Note: the PDK is modified. The flow below ran on IHP SG13G2 with a modified .lib file, in which the cells' delays, pin capacitances and power were randomly rescaled. The results are therefore not those of the original IHP SG13G2. The other PDK files (.lef, .gds, wire RC) are unchanged.

==> config.mk <==
export PLATFORM = ihp-sg13g2
export DESIGN_NAME = sobel_scan_ctrl_flat
export DESIGN_NICKNAME = d
export VERILOG_FILES = /design/src/rtl/sobel_scan_ctrl_if.sv /design/src/rtl/sobel_scan_ctrl.sv /design/src/flat_wrapper.sv
export SDC_FILE = /design/constraint.sdc
export NUM_CORES = 1
export LEC_CHECK = 0
export ABC_AREA = 1
export BUFFER_PORTS_ARGS = -buffer_cell sg13g2_buf_4
export CORE_UTILIZATION = 30
export DETAILED_ROUTE_END_ITERATION = 8
export LIB_FILES = /design/modified/sg13g2_stdcell_typ_1p20V_25C.lib
export PLACE_DENSITY = 0.49
export SLEW_MARGIN = 15
export SYNTH_ARGS = -nofsm -noshare
export SYNTH_HDL_FRONTEND = slang
export SYNTH_SLANG_ARGS = --single-unit
==> constraint.sdc <==
create_clock -name clk_i -period 1.2 [get_ports clk_i]
set_clock_uncertainty 0.15 [all_clocks]
set_input_delay 0.12 -clock clk_i [delete_from_list [all_inputs] [get_ports clk_i]]
set_output_delay 0.12 -clock clk_i [all_outputs]
set_load 0.03 [all_outputs]
==> src/rtl/sobel_scan_ctrl_if.sv <==
// Handshake bundle between the Sobel scan controller, the upstream pixel
// source and the downstream window consumer.
interface sobel_scan_ctrl_if #(
   parameter int coord_width_p = 16
);
   logic                     start_i;
   logic                     in_valid_i;
   logic                     in_ready_o;
   logic                     shift_en_o;
   logic                     out_valid_o;
   logic                     out_ready_i;
   logic [coord_width_p-1:0] x_o;
   logic [coord_width_p-1:0] y_o;
   logic                     busy_o;
   logic                     frame_done_o;
   logic                     dbg_state_o;

   // Both channels are valid/ready: a beat transfers on a rising edge where
   // valid and ready are both high; valid and its payload hold until then.
   modport slave (
      input  start_i, in_valid_i, out_ready_i,
      output in_ready_o, shift_en_o, out_valid_o, x_o, y_o,
             busy_o, frame_done_o, dbg_state_o
   );

   modport master (
      output start_i, in_valid_i, out_ready_i,
      input  in_ready_o, shift_en_o, out_valid_o, x_o, y_o,
             busy_o, frame_done_o, dbg_state_o
   );
endinterface

==> src/rtl/sobel_scan_ctrl.sv <==
// Raster-scan controller for a 3x3 Sobel window: counts accepted pixels and
// announces each complete window centre downstream, one cycle after its last pixel.
module sobel_scan_ctrl #(
   parameter int width_p       = 640,
   parameter int height_p      = 480,
   parameter int coord_width_p = 16
) (
   input logic              clk_i,
   input logic              reset_i,
   sobel_scan_ctrl_if.slave bus
);
   typedef enum logic {IDLE_S = 1'b0, ACTIVE_S = 1'b1} state_e;

   localparam logic [coord_width_p-1:0] last_col_c = coord_width_p'(width_p - 1);
   localparam logic [coord_width_p-1:0] last_row_c = coord_width_p'(height_p - 1);
   localparam logic [coord_width_p-1:0] one_c      = coord_width_p'(1);
   localparam logic [coord_width_p-1:0] two_c      = coord_width_p'(2);

   state_e                   state_q, state_d;
   logic [coord_width_p-1:0] col_q, col_d, row_q, row_d;
   logic [coord_width_p-1:0] x_q, x_d, y_q, y_d;
   logic                     out_valid_q, out_valid_d;
   logic                     frame_done_q, frame_done_d;
   logic                     in_ready, accept, last_pix, win_valid;

   always_ff @(posedge clk_i or posedge reset_i) begin
      if (reset_i) begin
         state_q      <= IDLE_S;
         col_q        <= '0;
         row_q        <= '0;
         x_q          <= '0;
         y_q          <= '0;
         out_valid_q  <= 1'b0;
         frame_done_q <= 1'b0;
      end else begin
         state_q      <= state_d;
         col_q        <= col_d;
         row_q        <= row_d;
         x_q          <= x_d;
         y_q          <= y_d;
         out_valid_q  <= out_valid_d;
         frame_done_q <= frame_done_d;
      end
   end

   always_comb begin
      state_d      = state_q;
      col_d        = col_q;
      row_d        = row_q;
      x_d          = x_q;
      y_d          = y_q;
      out_valid_d  = out_valid_q;
      frame_done_d = 1'b0;

      // A held window blocks upstream so the line buffers never overrun it.
      in_ready  = (state_q == ACTIVE_S) && (!out_valid_q || bus.out_ready_i);
      accept    = bus.in_valid_i && in_ready;
      last_pix  = (col_q == last_col_c) && (row_q == last_row_c);
      win_valid = (col_q >= two_c) && (row_q >= two_c);

      if (bus.out_ready_i) out_valid_d = 1'b0;

      unique case (state_q)
         IDLE_S: begin
            if (bus.start_i) begin
               state_d = ACTIVE_S;
               col_d   = '0;
               row_d   = '0;
            end
         end
         ACTIVE_S: begin
            if (accept) begin
               if (win_valid) begin
                  out_valid_d = 1'b1;
                  x_d         = col_q - one_c;
                  y_d         = row_q - one_c;
               end
               if (last_pix) begin
                  state_d      = IDLE_S;
                  frame_done_d = 1'b1;
                  col_d        = '0;
                  row_d        = '0;
               end else if (col_q == last_col_c) begin
                  col_d = '0;
                  row_d = row_q + one_c;
               end else begin
                  col_d = col_q + one_c;
               end
            end
         end
         default: state_d = IDLE_S;
      endcase
   end

   assign bus.in_ready_o   = in_ready;
   assign bus.shift_en_o   = accept;
   assign bus.out_valid_o  = out_valid_q;
   assign bus.x_o          = x_q;
   assign bus.y_o          = y_q;
   assign bus.busy_o       = (state_q == ACTIVE_S);
   assign bus.frame_done_o = frame_done_q;
   assign bus.dbg_state_o  = state_q;
endmodule

==> src/flat_wrapper.sv <==
// flat-port wrapper written by rule: the top's interface ports become plain ports
module sobel_scan_ctrl_flat 
#(
   parameter int width_p       = 640,
   parameter int height_p      = 480,
   parameter int coord_width_p = 16
)
  (clk_i, reset_i, bus_start_i, bus_in_valid_i, bus_out_ready_i, bus_in_ready_o, bus_shift_en_o, bus_out_valid_o, bus_x_o, bus_y_o, bus_busy_o, bus_frame_done_o, bus_dbg_state_o);
  sobel_scan_ctrl_if #(.coord_width_p(coord_width_p)) bus_i ();
  input logic clk_i;
  input logic reset_i;
  input wire logic [$bits(bus_i.start_i)-1:0] bus_start_i;
  input wire logic [$bits(bus_i.in_valid_i)-1:0] bus_in_valid_i;
  input wire logic [$bits(bus_i.out_ready_i)-1:0] bus_out_ready_i;
  output wire logic [$bits(bus_i.in_ready_o)-1:0] bus_in_ready_o;
  output wire logic [$bits(bus_i.shift_en_o)-1:0] bus_shift_en_o;
  output wire logic [$bits(bus_i.out_valid_o)-1:0] bus_out_valid_o;
  output wire logic [$bits(bus_i.x_o)-1:0] bus_x_o;
  output wire logic [$bits(bus_i.y_o)-1:0] bus_y_o;
  output wire logic [$bits(bus_i.busy_o)-1:0] bus_busy_o;
  output wire logic [$bits(bus_i.frame_done_o)-1:0] bus_frame_done_o;
  output wire logic [$bits(bus_i.dbg_state_o)-1:0] bus_dbg_state_o;
  assign bus_i.start_i = bus_start_i;
  assign bus_i.in_valid_i = bus_in_valid_i;
  assign bus_i.out_ready_i = bus_out_ready_i;
  assign bus_in_ready_o = bus_i.in_ready_o;
  assign bus_shift_en_o = bus_i.shift_en_o;
  assign bus_out_valid_o = bus_i.out_valid_o;
  assign bus_x_o = bus_i.x_o;
  assign bus_y_o = bus_i.y_o;
  assign bus_busy_o = bus_i.busy_o;
  assign bus_frame_done_o = bus_i.frame_done_o;
  assign bus_dbg_state_o = bus_i.dbg_state_o;
  sobel_scan_ctrl #(.width_p(width_p), .height_p(height_p), .coord_width_p(coord_width_p)) u_core (.clk_i(clk_i), .reset_i(reset_i), .bus(bus_i));
endmodule
==> ihp-sg13g2_excerpts/config.mk <==
# Excerpt of ihp-sg13g2/config.mk
# A value set with ?= is a default, which the design's own settings replace.
export DONT_USE_CELLS += \
sg13g2_lgcp_1 \
sg13g2_sighold \
sg13g2_slgcp_1 \
sg13g2_dfrbp_2
export MIN_ROUTING_LAYER    ?= Metal2
export MAX_ROUTING_LAYER    ?= Metal5
==> ihp-sg13g2_excerpts/tech.lef <==
# Excerpt of ihp-sg13g2/lef/sg13g2_tech.lef
LAYER Metal1
  TYPE ROUTING ;
  DIRECTION HORIZONTAL ;
  PITCH 0.42 ;
  WIDTH 0.16 ;
END Metal1
LAYER Metal2
  TYPE ROUTING ;
  DIRECTION VERTICAL ;
  PITCH 0.48 ;
  WIDTH 0.20 ;
END Metal2
LAYER Metal3
  TYPE ROUTING ;
  DIRECTION HORIZONTAL ;
  PITCH 0.42 ;
  WIDTH 0.20 ;
END Metal3
LAYER Metal4
  TYPE ROUTING ;
  DIRECTION VERTICAL ;
  PITCH 0.48 ;
  WIDTH 0.20 ;
END Metal4
LAYER Metal5
  TYPE ROUTING ;
  DIRECTION HORIZONTAL ;
  PITCH 0.42 ;
  WIDTH 0.20 ;
END Metal5
# Excerpt of ihp-sg13g2/lef/sg13g2_stdcell.lef
SITE CoreSite
  CLASS CORE ;
  SIZE 0.48 BY 3.78 ;
END CoreSite
==> ihp-sg13g2_excerpts/setRC.tcl <==
# Excerpt of ihp-sg13g2/setRC.tcl
# Resistance in kohm and capacitance in pF, per um of wire. Final timing uses extracted values instead.
set_layer_rc -layer Metal2 -resistance 2.53519E-03 -capacitance 1.69121E-04
set_layer_rc -layer Metal3 -resistance 1.54329E-03 -capacitance 1.82832E-04
set_layer_rc -layer Metal4 -resistance 6.31424E-04 -capacitance 1.66454E-04
set_layer_rc -layer Metal5 -resistance 6.84051E-04 -capacitance 8.57431E-05
set_wire_rc -signal -resistance 2.07259E-03 -capacitance 1.73072E-04
set_wire_rc -clock -resistance 2.48603E-03 -capacitance 1.44812E-04
==> ihp-sg13g2_excerpts/modified/cells.lib <==
/* modified .lib: these are not the original PDK's values */
/* An excerpt, not the whole library; the values are the modified ones that the flow read. It holds,
   for a selection of cell families, the type with the most instances after synthesis of run 1. It
   also covers part of the worst setup path after layout of run 1. Some of that path's arcs have
   their delay table, with only the index points near the path's slews and loads. Further tables are
   examples, with their first few index points only. Other cells, attributes and tables are omitted.
   */
/* /design/modified/sg13g2_stdcell_typ_1p20V_25C.lib (modified) */
library (sg13g2_stdcell_typ_1p20V_25C) {
  delay_model : table_lookup;
  capacitive_load_unit (1,pf);
  leakage_power_unit : "1pW";
  time_unit : "1ns";
  voltage_unit : "1V";
  input_threshold_pct_fall : 50;
  input_threshold_pct_rise : 50;
  nom_voltage : 1.2;
  output_threshold_pct_fall : 50;
  output_threshold_pct_rise : 50;
  slew_lower_threshold_pct_fall : 20;
  slew_lower_threshold_pct_rise : 20;
  slew_upper_threshold_pct_fall : 80;
  slew_upper_threshold_pct_rise : 80;
  power_lut_template (POWER_7x7ds1) {
    variable_1 : input_transition_time;
    variable_2 : total_output_net_capacitance;
  }
  lu_table_template (TIMING_DELAY_7x7ds1) {
    variable_1 : input_net_transition;
    variable_2 : total_output_net_capacitance;
  }
  power_lut_template (passive_POWER_7x1ds1) {
    variable_1 : input_transition_time;
  }
  cell (sg13g2_a21oi_1) {
    area : 9.072;
    cell_leakage_power : 96.1607;
    pin (Y) {
      direction : "output";
      function : "!((A1*A2)+B1)";
      timing () {
        related_pin : "A1";
        timing_sense : negative_unate;
        timing_type : combinational;
        cell_fall (TIMING_DELAY_7x7ds1) {
          index_1 ("0.0186, 0.0966");
          index_2 ("0.001, 0.0234");
          values ( \
            "0.0308, 0.104736", \
            "0.0535334, 0.137504" \
          );
        }
      }
    }
    pin (A1) {
      direction : "input";
      capacitance : 0.00280295;
    }
    pin (A2) {
      direction : "input";
      capacitance : 0.00283603;
    }
    pin (B1) {
      direction : "input";
      capacitance : 0.00267681;
    }
  }
  cell (sg13g2_and2_1) {
    area : 9.072;
    cell_leakage_power : 68.805;
    pin (X) {
      direction : "output";
      function : "(A*B)";
      timing () {
        related_pin : "A";
        timing_sense : positive_unate;
        timing_type : combinational;
        cell_rise (TIMING_DELAY_7x7ds1) {
          index_1 ("0.0186, 0.0966, 0.174");
          index_2 ("0.001, 0.0234");
          values ( \
            "0.0629826, 0.128328", \
            "0.0935628, 0.159833", \
            "0.11363, 0.180685" \
          );
        }
      }
    }
    pin (A) {
      direction : "input";
      capacitance : 0.00216118;
    }
    pin (B) {
      direction : "input";
      capacitance : 0.0021557;
    }
  }
  cell (sg13g2_buf_1) {
    area : 7.2576;
    cell_leakage_power : 78.3251;
    pin (X) {
      direction : "output";
      function : "A";
    }
    pin (A) {
      direction : "input";
      capacitance : 0.00264817;
    }
  }
  cell (sg13g2_dfrbpq_1) {
    area : 48.9888;
    cell_leakage_power : 219.522;
    pin (Q) {
      direction : "output";
      function : "IQ";
      timing () {
        related_pin : "CLK";
        timing_sense : non_unate;
        timing_type : rising_edge;
        cell_rise (TIMING_DELAY_7x7ds1) {
          index_1 ("0.0186, 0.0966, 0.174");
          index_2 ("0.001, 0.0234, 0.039");
          values ( \
            "0.0890978, 0.126287, 0.150977", \
            "0.110513, 0.14803, 0.172786", \
            "0.125145, 0.162593, 0.187342" \
          );
        }
      }
    }
    pin (CLK) {
      direction : "input";
      capacitance : 0.00229883;
      internal_power () {
        rise_power (passive_POWER_7x1ds1) {
          index_1 ("0.0186, 0.0966");
          values ( \
            "0.0170121, 0.0164172" \
          );
        }
      }
    }
    pin (D) {
      direction : "input";
      capacitance : 0.00117828;
    }
    pin (RESET_B) {
      direction : "input";
      capacitance : 0.00422193;
    }
    ff (IQ,IQN) {
      clear : "RESET_B'";
      clocked_on : "CLK";
      next_state : "D";
    }
  }
  cell (sg13g2_dlygate4sd3_1) {
    area : 16.3296;
    pin (X) {
      direction : "output";
      function : "A";
      timing () {
        related_pin : "A";
        timing_sense : positive_unate;
        timing_type : combinational;
        cell_rise (TIMING_DELAY_7x7ds1) {
          index_1 ("0.0186, 0.0966");
          index_2 ("0.001, 0.0234");
          values ( \
            "0.248437, 0.304528", \
            "0.277682, 0.3338" \
          );
        }
      }
    }
    pin (A) {
      direction : "input";
      capacitance : 0.00175705;
    }
  }
  cell (sg13g2_inv_1) {
    area : 5.4432;
    cell_leakage_power : 33.3917;
    pin (Y) {
      direction : "output";
      function : "!(A)";
      timing () {
        related_pin : "A";
        timing_sense : negative_unate;
        timing_type : combinational;
        cell_fall (TIMING_DELAY_7x7ds1) {
          index_1 ("0.0186, 0.0966, 0.174");
          index_2 ("0.001, 0.0234");
          values ( \
            "0.012328, 0.0447319", \
            "0.0246042, 0.073067", \
            "0.0312522, 0.0941749" \
          );
        }
      }
    }
    pin (A) {
      direction : "input";
      capacitance : 0.00260938;
    }
  }
  cell (sg13g2_nand2_1) {
    area : 7.2576;
    cell_leakage_power : 67.4338;
    pin (Y) {
      direction : "output";
      function : "!(A*B)";
      timing () {
        related_pin : "A";
        timing_sense : negative_unate;
        timing_type : combinational;
        cell_rise (TIMING_DELAY_7x7ds1) {
          index_1 ("0.0186, 0.0966");
          index_2 ("0.001, 0.0234");
          values ( \
            "0.0174929, 0.0668824", \
            "0.0336533, 0.099725" \
          );
        }
      }
    }
    pin (A) {
      direction : "input";
      capacitance : 0.00271277;
    }
    pin (B) {
      direction : "input";
      capacitance : 0.00279943;
    }
  }
  cell (sg13g2_nor2_1) {
    area : 7.2576;
    cell_leakage_power : 67.168;
    pin (Y) {
      direction : "output";
      function : "!(A+B)";
      timing () {
        related_pin : "A";
        timing_sense : negative_unate;
        timing_type : combinational;
        cell_rise (TIMING_DELAY_7x7ds1) {
          index_1 ("0.0186, 0.0966");
          index_2 ("0.001, 0.0234, 0.039");
          values ( \
            "0.0243298, 0.100292, 0.152364", \
            "0.0380541, 0.118343, 0.17059" \
          );
        }
      }
      internal_power () {
        related_pin : "B";
        rise_power (POWER_7x7ds1) {
          index_1 ("0.0186, 0.0966");
          index_2 ("0.001, 0.0234");
          values ( \
            "0.00326349, 0.00387389", \
            "0.00314161, 0.00350383" \
          );
        }
      }
    }
    pin (A) {
      direction : "input";
      capacitance : 0.00352719;
    }
    pin (B) {
      direction : "input";
      capacitance : 0.00338611;
    }
  }
  cell (sg13g2_nor3_2) {
    area : 16.3296;
    pin (Y) {
      direction : "output";
      function : "!(A+B+C)";
      timing () {
        related_pin : "A";
        timing_sense : negative_unate;
        timing_type : combinational;
        cell_rise (TIMING_DELAY_7x7ds1) {
          index_1 ("0.0186, 0.0966");
          index_2 ("0.001, 0.0468, 0.078");
          values ( \
            "0.0404958, 0.159218, 0.238861", \
            "0.0550364, 0.175085, 0.255017" \
          );
        }
      }
    }
    pin (A) {
      direction : "input";
      capacitance : 0.00668124;
    }
    pin (B) {
      direction : "input";
      capacitance : 0.00667209;
    }
    pin (C) {
      direction : "input";
      capacitance : 0.00646335;
    }
  }
  cell (sg13g2_o21ai_1) {
    area : 9.072;
    cell_leakage_power : 83.5824;
    pin (Y) {
      direction : "output";
      function : "!((A1+A2)*B1)";
      timing () {
        related_pin : "A1";
        timing_sense : negative_unate;
        timing_type : combinational;
        cell_rise (TIMING_DELAY_7x7ds1) {
          index_1 ("0.0186, 0.0966, 0.174");
          index_2 ("0.001, 0.0234, 0.039");
          values ( \
            "0.0347576, 0.116286, 0.172112", \
            "0.0495811, 0.133137, 0.189109", \
            "0.0592197, 0.147558, 0.203735" \
          );
        }
      }
      internal_power () {
        related_pin : "B1";
        rise_power (POWER_7x7ds1) {
          index_1 ("0.0186, 0.0966");
          index_2 ("0.001, 0.0234");
          values ( \
            "0.00189875, 0.00247455", \
            "0.0017268, 0.00220992" \
          );
        }
      }
    }
    pin (A1) {
      direction : "input";
      capacitance : 0.00330412;
    }
    pin (A2) {
      direction : "input";
      capacitance : 0.00327379;
    }
    pin (B1) {
      direction : "input";
      capacitance : 0.00314544;
    }
  }
  cell (sg13g2_xnor2_1) {
    area : 14.5152;
    cell_leakage_power : 79.8545;
    pin (Y) {
      direction : "output";
      function : "!(A^B)";
      timing () {
        related_pin : "A";
        timing_sense : non_unate;
        timing_type : combinational;
        cell_rise (TIMING_DELAY_7x7ds1) {
          index_1 ("0.0186, 0.0966, 0.174");
          index_2 ("0.001, 0.0234");
          values ( \
            "0.041341, 0.141675", \
            "0.0622727, 0.166123", \
            "0.0752759, 0.187239" \
          );
        }
      }
    }
    pin (A) {
      direction : "input";
      capacitance : 0.00444121;
    }
    pin (B) {
      direction : "input";
      capacitance : 0.00401976;
    }
  }
}
Results with the modified .lib:
After elaboration in Yosys (flattened, before gate mapping)
Cells that the tools add are included.
{"block": "totals", "register_bits": 67, "output_inout_bits": 38, "wordCells": 48}
{"block": "op_classes", "add_sub_neg": 4, "magnitude_cmp": 2, "n_eq_ne": 5, "mux": 20, "bitwise_logic": 1, "reduce_logical": 9}
{"cell": "2-to-1 mux 16 bit", "n": 7}
{"cell": "case mux 16 bit (2 select lines)", "n": 2}
{"cell": "adder 16 x 1 -> 16 bit, second input constant", "n": 2}
{"cell": "greater-or-equal comparator 16 x 2 -> 1 bit, second input constant", "n": 2}
{"cell": "subtractor 16 x 1 -> 16 bit, second input constant", "n": 2}
{"cell": "equality test 16 x 10 -> 1 bit, second input constant", "n": 1}
{"cell": "equality test 16 x 9 -> 1 bit, second input constant", "n": 1}
{"cell": "2-to-1 mux 1 bit", "n": 10}
{"cell": "AND reduction 3 bit", "n": 2}
{"cell": "logical AND 1 bit", "n": 4}
{"cell": "!= test 2 bit, second input constant", "n": 2}
{"cell": "!= test 3 bit, second input constant", "n": 1}
{"cell": "case mux 1 bit (2 select lines)", "n": 1}
{"cell": "AND reduction 2 bit", "n": 1}
{"cell": "logical NOT 1 bit", "n": 1}
{"cell": "logical OR 1 bit", "n": 1}
{"cell": "NOT 1 bit", "n": 1}

Depth between registers and ports, before layout
Gate-level depths: netlist of run 1.
{"block": "logic_depth", "depth_word": 6, "depth_mapped": 11}

Worst setup path before layout of run 1
No wires, ideal clock.
{"block": "synth_path", "path_type": "register to register", "startpoint": "register u_core.state_q, in the netlist u_core.bus.busy_o", "endpoint": "register u_core.row_q[10]", "setup_ps": 67, "arrival_ps": 729, "required_ps": 983, "slack_ps": 254, "stages_incl_launch_ff": 10, "n_path_buf": 1, "period_less_slack_ps": 946, "cell_sequence": "dfrbpq_1 inv_4 nor3_2 nor2_2 nor3_2 nor2_2 buf_4 nor3_1 nor2_1 nor3_2"}
{"block": "synth_between", "elab_chain_cells": 4, "elab_cells_between_ends": 8, "cone_classes": "3 x eq/ne; 1 x mux; 1 x bitwise; 3 x reduce/logical"}
{"item": "start: declaration", "line_no": "sobel_scan_ctrl.sv:19", "text": "state_e state_q, state_d;"}
{"item": "start signal: assignment", "line_no": "sobel_scan_ctrl.sv:36", "text": "state_q <= state_d;"}
{"item": "logical AND 1 bit", "line_no": "sobel_scan_ctrl.sv:56", "text": "in_ready = (state_q == ACTIVE_S) && (!out_valid_q || bus.out_ready_i);"}
{"item": "logical AND 1 bit", "line_no": "sobel_scan_ctrl.sv:57", "text": "accept = bus.in_valid_i && in_ready;"}
{"item": "net bus_shift_en_o", "line_no": "flat_wrapper.sv:16", "text": "output wire logic [$bits(bus_i.shift_en_o)-1:0] bus_shift_en_o;"}
{"item": "!= test 2 bit (no source line)"}
{"item": "AND reduction 3 bit (no source line)"}
{"item": "end signal: assignment", "line_no": "sobel_scan_ctrl.sv:38", "text": "row_q <= row_d;"}
{"item": "end: declaration", "line_no": "sobel_scan_ctrl.sv:20", "text": "logic [coord_width_p-1:0] col_q, col_d, row_q, row_d;"}
The timed path passes the listed nets, and every way through them passes these cells.
A chain may end at the register's enable or synchronous reset.

Final worst setup path of run 1
{"block": "layout_path", "startpoint": "input port bus_start_i", "endpoint": "register u_core.row_q[6]"}
{"block": "layout_between", "elab_chain_cells": 2}
{"item": "start: declaration", "line_no": "flat_wrapper.sv:12", "text": "input wire logic [$bits(bus_i.start_i)-1:0] bus_start_i;"}
{"item": "!= test 2 bit (no source line)"}
{"item": "AND reduction 3 bit (no source line)"}
Every way passes these cells.

The excerpt's cells in the synthesized netlist of run 1
{"cell_type": "nor2_1", "n": 73, "total_area_um2": 529.8}
{"cell_type": "dfrbpq_1", "n": 67, "total_area_um2": 3282.2}
{"cell_type": "inv_1", "n": 56, "total_area_um2": 304.8}
{"cell_type": "o21ai_1", "n": 55, "total_area_um2": 499.0}
{"cell_type": "nand2_1", "n": 39, "total_area_um2": 283.0}
{"cell_type": "a21oi_1", "n": 13, "total_area_um2": 117.9}
{"cell_type": "nor3_2", "n": 10, "total_area_um2": 163.3}
{"cell_type": "xnor2_1", "n": 8, "total_area_um2": 116.1}
{"cell_type": "buf_1", "n": 5, "total_area_um2": 36.3}
{"cell_type": "and2_1", "n": 1, "total_area_um2": 9.1}
{"cell_type": "other types (18)", "n": 92, "total_area_um2": 932.5}
{"cell_type": "all cells", "n": 419, "total_area_um2": 6274.1}

Slew, load and delay along the final worst setup path of run 1
With extracted wires. A load is pins plus wire; the timer also models wire resistance, so a delay can differ from the table's value at that load.
{"block": "layout_path_start", "path_type": "input to register", "port_arrival_ns": 0.1200}
{"cell_type": "dlygate4sd3_1", "arc": "A -> X", "edge_in_out": "rise -> rise", "input_wire_delay_ns": 0.0000, "in_slew_ns": 0.0000, "fanout": 1, "output_load_pF": 0.0059, "cell_delay_ns": 0.2536}
{"cell_type": "buf_4", "arc": "A -> X", "edge_in_out": "rise -> rise", "input_wire_delay_ns": 0.0001, "in_slew_ns": 0.0320, "fanout": 2, "output_load_pF": 0.0097, "cell_delay_ns": 0.0613}
{"cell_type": "inv_1", "arc": "A -> Y", "edge_in_out": "rise -> fall", "input_wire_delay_ns": 0.0001, "in_slew_ns": 0.0198, "fanout": 2, "output_load_pF": 0.0133, "cell_delay_ns": 0.0304}
{"cell_type": "nor2_1", "arc": "B -> Y", "edge_in_out": "fall -> rise", "input_wire_delay_ns": 0.0002, "in_slew_ns": 0.0284, "fanout": 5, "output_load_pF": 0.0360, "cell_delay_ns": 0.1417}
{"cell_type": "nor2_2", "arc": "A -> Y", "edge_in_out": "rise -> fall", "input_wire_delay_ns": 0.0007, "in_slew_ns": 0.1773, "fanout": 5, "output_load_pF": 0.0295, "cell_delay_ns": 0.0761}
{"cell_type": "nor3_2", "arc": "A -> Y", "edge_in_out": "fall -> rise", "input_wire_delay_ns": 0.0002, "in_slew_ns": 0.0507, "fanout": 2, "output_load_pF": 0.0151, "cell_delay_ns": 0.0830}
{"cell_type": "nor2_2", "arc": "B -> Y", "edge_in_out": "rise -> fall", "input_wire_delay_ns": 0.0002, "in_slew_ns": 0.0762, "fanout": 8, "output_load_pF": 0.0437, "cell_delay_ns": 0.0598}
{"cell_type": "buf_1", "arc": "A -> X", "edge_in_out": "fall -> fall", "input_wire_delay_ns": 0.0002, "in_slew_ns": 0.0618, "fanout": 7, "output_load_pF": 0.0301, "cell_delay_ns": 0.1019}
{"cell_type": "nor2_1", "arc": "B -> Y", "edge_in_out": "fall -> rise", "input_wire_delay_ns": 0.0001, "in_slew_ns": 0.0712, "fanout": 2, "output_load_pF": 0.0085, "cell_delay_ns": 0.0568}
{"cell_type": "a21oi_1", "arc": "A1 -> Y", "edge_in_out": "rise -> fall", "input_wire_delay_ns": 0.0000, "in_slew_ns": 0.0536, "fanout": 1, "output_load_pF": 0.0043, "cell_delay_ns": 0.0527}
{"cell_type": "nor2_1", "arc": "A -> Y", "edge_in_out": "fall -> rise", "input_wire_delay_ns": 0.0000, "in_slew_ns": 0.0392, "fanout": 1, "output_load_pF": 0.0048, "cell_delay_ns": 0.0411}
{"block": "layout_path_end", "arrival_ns": 1.0804, "required_ns": 1.2018, "slack_ns": 0.1214}

Results with the modified .lib:
==> impl_metrics.env, run 1 <==
export IMPL_critical_path_slowest_cell="dlygate4sd3_1"
export IMPL_wl_metal3_microns=5160
export IMPL_first_global_vias=3162
export IMPL_clock_tree_from_tritoncts="done"
export IMPL_final_fill_count=1291
export IMPL_grt_overflow_total=0
export IMPL_metal4RoutedLength_microns=85
export IMPL_synthTopCellsByArea="dfrbpq_1 (52%), nor2_1 (8.4%), o21ai_1 (8.0%), inv_1 (4.9%), nand2_1 (4.5%)"
export IMPL_finalHoldViolations=0
export IMPL_routedLengthmetal2_microns=6960
export IMPL_detailedPlacementHpwl_microns=9400
export IMPL_cts_root_buf="buf_8"
export IMPL_max_slew_margin_rel_pct=92.9
export IMPL_timing_critical_path_from="bus_start_i"
export IMPL_largest_net_degree_at_the_start_of_global_routing=17
export IMPL_max_clock_path_buffers=2
export IMPL_wl_per_cell_microns=23.8
export IMPL_clock_buffers_created_by_tritoncts=17
export IMPL_syn_instance_count=419
export IMPL_worst_slew_pin_slew_ns=0.177
export IMPL_setup_total_negative_slack_ns=0
export IMPL_drt_antenna_violating_nets=0
export IMPL_critical_path_max_fanout=8
export IMPL_well_tap_count=0
export IMPL_drt_pass_1_iters=4
export IMPL_antennaDiodeCount=0
export IMPL_post_route_period_util_pct=89.9
export IMPL_hold_wc_startpoint="u_core.bus.y_o[11]"
export IMPL_floorplan_initialDensity_pct=31.2
export IMPL_grt_setup_unrepaired="no"
export IMPL_post_layout_total_power_w=0.00934
export IMPL_yosysTopAreaCellShare_pct=52.3
export IMPL_grt_use_total_pct=5.56
export IMPL_crit_chain="dlygate4sd3_1 > buf_4 > inv_1 > nor2_1 > nor2_2 > nor3_2 > nor2_2 > buf_1 > nor2_1 > a21oi_1 > nor2_1"
export IMPL_number_of_h_tree_levels=4
export IMPL_r2r_start="u_core.bus.busy_o"
export IMPL_min_delay_path_class="flop to flop"
export IMPL_dieArea_sq_um=32300
export IMPL_row_count=37
export IMPL_fmaxAchievable_mhz=927
export IMPL_antenna_found_initial=0
export IMPL_avgViaCountPerCell=5.81
export IMPL_yosysTopAreaCell="dfrbpq_1"
export IMPL_floorplan_die_height_microns=180
export IMPL_core_region_area_sq_um=20100
export IMPL_clock_sinks=67
export IMPL_max_cap_violations=0
export IMPL_die_width_microns=180
export IMPL_post_synth_instance_area_sq_um=6270
export IMPL_yosys_cell_types_count=28
export IMPL_power_density_cell_area_nw_per_um2=1190
export IMPL_cellLeakagePower_nw=462
export IMPL_status="complete, but fails checks"
export IMPL_critPathCaptureType="flop"
export IMPL_clkTransAtPathRegs_ns=0.02
export IMPL_crit_path_start_kind="primary input"
export IMPL_mappedNetlistNets=424
export IMPL_critPathKind="primary input to flop"
export IMPL_grt_pass1_wl_microns=20100
export IMPL_timing_final_setup_violations=0
export IMPL_overall_via_count_from_detail_route=2975
export IMPL_drt_iter0_markers=139
export IMPL_num_nets_final=506
export IMPL_max_vdd_ir_drop_uv=12900
export IMPL_io_buf_count=42
export IMPL_yosysSeqAreaShare_pct=52.3
export IMPL_drv_slew=0
export IMPL_routed_wire_length_microns=12200
export IMPL_num_io_pins=43
export IMPL_yosys_cell_count_top_type="nor2_1"
export IMPL_ys_flop_type="dfrbpq_1"
export IMPL_post_route_drc_count=0
export IMPL_synthesis_yosys_warnings=1
export IMPL_violations_in_the_final_reports="fanout limit"
export IMPL_worst_ep_required_time_ns=1.20
export IMPL_areaGrowthSynthToFinish_pct=25.6
export IMPL_final_layout_size_suffix_gt1_share_pct=19.1
export IMPL_average_size_of_a_mapped_cell_sq_um=15.0
export IMPL_synth_ff_latch_count=67
export IMPL_drv_fanout=1
export IMPL_dp_cells=478
export IMPL_gpl_final_weighted_congestion=0.446
export IMPL_critical_path_arrival_ns=1.08
export IMPL_synth_commonest_cells="nor2_1 (73), dfrbpq_1 (67), inv_1 (56), o21ai_1 (55), nand2_1 (39)"
export IMPL_final_instance_count_excl_fill=512
export IMPL_post_route_min_period_ns=1.08
export IMPL_critPathMostFrequentCell="nor2_1"
export IMPL_max_stage_delay_on_crit_path_ns=0.25
export IMPL_insertion_delay_ns=0.22
export IMPL_cts_repair_timing_setup_buffer_count=0
where the power goes:
| part | switching (W) | total, W | internal (W) |
|---|---|---|---|
| Combinational | 0.000520 | 0.000960 | 0.000440 |
| Clock | 0.000850 | 0.00293 | 0.00208 |
| Sequential | 0.000205 | 0.00546 | 0.00525 |
| Total | 0.00157 | 0.00934 | 0.00777 |
worst paths after layout:
check,endpoint,slack [ns],depth (start not counted)
worst min register to register,u_core.bus.y_o[11],0.01,2
worst min-delay path,u_core.bus.y_o[11],0.01,2
min in group asynchronous,u_core.bus.y_o[14],0.23,3
max in group asynchronous,u_core.bus.x_o[3],0.37,5
worst max-delay path,u_core.row_q[6],0.12,11
worst max register to register,u_core.row_q[6],0.22,9
flip-flops by register name, indices dropped and copies added, names as in the netlist:
name	cells
u_core.bus.x_o	16
u_core.row_q	16
u_core.bus.frame_done_o	1
u_core.col_q	16
u_core.bus.out_valid_o	1
u_core.bus.y_o	16
u_core.bus.busy_o	1
area by class of cell:
type | instances | area [sq um] | share of cell area [%]
clock buffer | 17 | 749 | 9.51
clock inverter | 13 | 70.8 | 0.898
inverter | 60 | 337 | 4.28
multi-input combinational | 281 | 2530 | 32.1
sequential | 67 | 3280 | 41.7
timing repair buffer | 74 | 907 | 11.5
logic make-up after synthesis:
kind of cell    after synthesis  synth area share, %
buf+inv                      71                 7.32
compound gates               73                 10.8
simple gates                199                 27.5
xor+xnor                      9                 2.08
flops                        67                 52.3
routing by layer:
metal	global-route usage [%]	vias up	share of wire [%]
Metal1	-	1593	-
Metal3	8.39	26	42
Metal5	0	-	0
Metal4	0	0	0.70
Metal2	14.5	1356	57
worst max-delay path: cells and delay by family:
kind | cells | cell delay, ns
simple gates | 6 | 0.46
buf+inv | 4 | 0.44
compound gates | 1 | 0.05
layout by cell type, fill, tap and decap left out:
master | synthesis | routed
nand2b_1 | 1 | 1
nand2_2 | 8 | 8
dfrbpq_1 | 67 | 67
nand2_1 | 39 | 39
a21o_1 | 1 | 1
buf_4 | 3 | 42
dlygate4sd3_1 | 0 | 4
buf_8 | 1 | 2
buf_1 | 5 | 20
and2_1 | 1 | 1
nor2_1 | 73 | 73
xnor2_1 | 8 | 8
a22oi_1 | 3 | 3
nand4_1 | 1 | 1
buf_16 | 0 | 16
inv_2 | 3 | 3
a21oi_1 | 13 | 13
buf_2 | 2 | 7
nor4_1 | 8 | 8
nor3_1 | 27 | 27
o21ai_1 | 55 | 55
nor3_2 | 10 | 10
nor2_2 | 9 | 9
nand3_1 | 10 | 10
inv_1 | 56 | 69
a221oi_1 | 1 | 1
xor2_1 | 1 | 1
inv_4 | 1 | 1
nand3b_1 | 1 | 1
nor2b_1 | 11 | 11
through the flow:
step	hold slack [ns]	util, %	area, sq um	setup WS, ns
global route	0.0206	39.1	7880	0.0675
finish	0.0102	39.1	7880	0.121
detailed placement	0.00808	34.7	6990	0.168
CTS	0.0122	39.1	7880	0.131
global placement	0.00818	34.7	6990	0.172
floorplan	0.0180	-	6270	0.254
repair_timing:
action | 4_1_cts | 5_1_grt
gates resized for setup | 0 | 0
hold buffers | 4 | 0
endpoints found under the hold margin | 8 | 0
Note: power is estimated with default switching activity, not from simulation.
==> inputs of run 2 (changes only) <==
GPL_ROUTABILITY_DRIVEN = 0   (was not set)
clock period = 1.3 ns   (was 1.2 ns; I/O delays follow)
Results with the modified .lib:
==> run 2 against run 1 <==
Compared with the run above:
- global-route usage shrank 0.32 points
- hold slack got worse by 0.00086 ns
- non-clock buffer count unchanged
- clock power decreased by 7.8%
- sequential power is 7.9% lower
- the flow still finishes with violations (fanout limit)
==> impl_metrics.env, run 2 (synthesis gave the netlist of run 1 again) <==
export IMPL_drv_fanout=1
export IMPL_final_cell_mix="nor2_1 (73), inv_1 (69), dfrbpq_1 (67)"
export IMPL_final_layout_size_suffix_gt1_share_pct=18.4
export IMPL_clock_tree_from_tritoncts="done"
export IMPL_largest_net_degree_at_the_start_of_global_routing=17
export IMPL_cts_root_buf="buf_8"
export IMPL_grt_overflow_total=0
export IMPL_drt_pass_1_iters=4
export IMPL_first_global_vias=3104
export IMPL_wl_metal3_microns=5070
export IMPL_io_buf_count=42
export IMPL_critPathKind="primary input to flop"
export IMPL_violations_in_the_final_reports="fanout limit"
export IMPL_worst_ep_required_time_ns=1.30
export IMPL_clkPwrFrac_pct=31.4
export IMPL_netSwitchingFraction_pct=16.7
export IMPL_setup_total_negative_slack_ns=0
export IMPL_die_width_microns=180
export IMPL_comb_power_share_pct=10.1
export IMPL_grt_use_total_pct=5.25
export IMPL_final_fill_count=1302
export IMPL_post_route_drc_count=0
export IMPL_floorplan_die_height_microns=180
export IMPL_clkTransAtPathRegs_ns=0.02
export IMPL_post_route_min_period_ns=1.20
export IMPL_antennaDiodeCount=0
export IMPL_dieArea_sq_um=32300
export IMPL_core_region_area_sq_um=20100
export IMPL_detailedPlacementHpwl_microns=9060
export IMPL_status="complete, but fails checks"
export IMPL_clock_buffers_created_by_tritoncts=17
export IMPL_max_vdd_ir_drop_uv=14700
export IMPL_floorplan_initialDensity_pct=31.2
export IMPL_internal_power_w=0.00717
export IMPL_worst_slew_pin_slew_ns=0.247
export IMPL_max_stage_delay_on_crit_path_ns=0.26
export IMPL_wl_per_cell_microns=22.8
export IMPL_antenna_found_initial=0
export IMPL_p_switching_w=0.00144
export IMPL_final_core_util_pct=39.1
export IMPL_max_clock_path_buffers=2
export IMPL_grt_pass1_wl_microns=19200
export IMPL_power_density_cell_area_nw_per_um2=1090
export IMPL_crit_chain="dlygate4sd3_1 > buf_4 > inv_1 > nor2_1 > nor2_2 > nor3_2 > nor2_2 > buf_1 > nor3_2 > nand2_1 > a21oi_1"
export IMPL_clock_sinks=67
export IMPL_number_of_h_tree_levels=4
export IMPL_critPathCaptureType="flop"
export IMPL_fmaxAchievable_mhz=835
export IMPL_mostFrequentLayoutCell="nor2_1"
export IMPL_power_frac_seq_pct=58.5
export IMPL_max_slew_margin_rel_pct=90.1
export IMPL_metal4RoutedLength_microns=42
export IMPL_crit_path_start_kind="primary input"
export IMPL_finalHoldViolations=0
export IMPL_drt_antenna_violating_nets=0
export IMPL_areaGrowthSynthToFinish_pct=25.4
export IMPL_row_count=37
export IMPL_timing_final_setup_violations=0
export IMPL_post_route_period_util_pct=92.1
export IMPL_max_cap_violations=0
export IMPL_cellLeakagePower_nw=460
export IMPL_drv_slew=0
export IMPL_min_delay_path_class="flop to flop"
export IMPL_overall_via_count_from_detail_route=2870
export IMPL_critical_path_arrival_ns=1.20
export IMPL_num_io_pins=43
export IMPL_sequential_cell_area_sq_um=3280
export IMPL_num_nets_final=506
export IMPL_routed_wire_length_microns=11700
export IMPL_drt_iter0_markers=100
export IMPL_well_tap_count=0
export IMPL_post_layout_total_power_w=0.00861
export IMPL_grt_setup_unrepaired="no"
export IMPL_critical_path_max_fanout=8
export IMPL_critical_path_slowest_cell="dlygate4sd3_1"
export IMPL_routedLengthmetal2_microns=6570
export IMPL_avgViaCountPerCell=5.61
export IMPL_multiInputGateArea_sq_um=2530
export IMPL_insertion_delay_ns=0.22
## run 2: cell types whose count changed in the layout (fill, tap and decap cells not counted), sizes merged
cell         previous run  this run
buf                    87        86
dlygate4sd3             4         5
## run 2: stage by stage
stage	area, sq um	hold slack, ns	instances	setup WS [ns]
CTS	7870	0.0126	512	0.118
detailed placement	6970	0.00866	477	0.166
finish	7870	0.00939	512	0.103
global placement	6970	0.00895	477	0.163
global route	7870	0.0212	512	0.0485
floorplan	6270	0.0180	419	0.352
## run 2: worst paths after layout
| path | from | endpoint | slack, ns | cells past startpoint |
|---|---|---|---|---|
| min in group asynchronous | reset_i | u_core.bus.y_o[13] | 0.23 | 3 |
| max | bus_start_i | u_core.row_q[4] | 0.10 | 11 |
| max reg2reg | u_core.bus.busy_o | u_core.row_q[4] | 0.22 | 8 |
| min | u_core.bus.y_o[12] | u_core.bus.y_o[12] | 0.009 | 2 |
| max in group asynchronous | reset_i | u_core.bus.x_o[0] | 0.45 | 5 |
| min reg2reg | u_core.bus.y_o[12] | u_core.bus.y_o[12] | 0.009 | 2 |
## run 2: layout make-up
class / count / share of cell area, %
Multi-Input combinational cell: 281 / 32.2
Inverter: 60 / 4.29
Clock buffer: 17 / 9.52
Sequential cell: 67 / 41.7
Clock inverter: 13 / 0.899
Timing Repair Buffer: 74 / 11.4
## run 2: worst max-delay path, delay by kind of cell
| family | cells | cell delay, ns |
|---|---|---|
| AO/OA/AOI/OAI | 1 | 0.05 |
| buffers and inverters | 4 | 0.45 |
| AND/OR/NAND/NOR | 6 | 0.55 |
## run 2: power by group through the flow
stage	logic, W	clock network [W]	registers, W
3_5_place_dp	0.000876	0	0.00506
3_3_place_gp	0.000879	0	0.00506
4_1_cts	0.000890	0.00274	0.00504
6_report	0.000871	0.00270	0.00503
2_1_floorplan	0.000414	0	0.00515
5_1_grt	0.000963	0.00283	0.00507
## run 2: routing by layer
metal / part of all wire, % / vias up / track usage (%)
Metal4: 0.36 / 0 / 0
Metal2: 56 / 1268 / 13.1
Metal1: - / 1593 / -
Metal3: 43 / 9 / 8.34
Metal5: 0 / - / 0
## run 2: repair_timing
item | CTS | global route
hold endpoints to repair | 9 | 0
hold buffers | 5 | 0
gates resized for setup | 0 | 0
setup buffers | 0 | 0
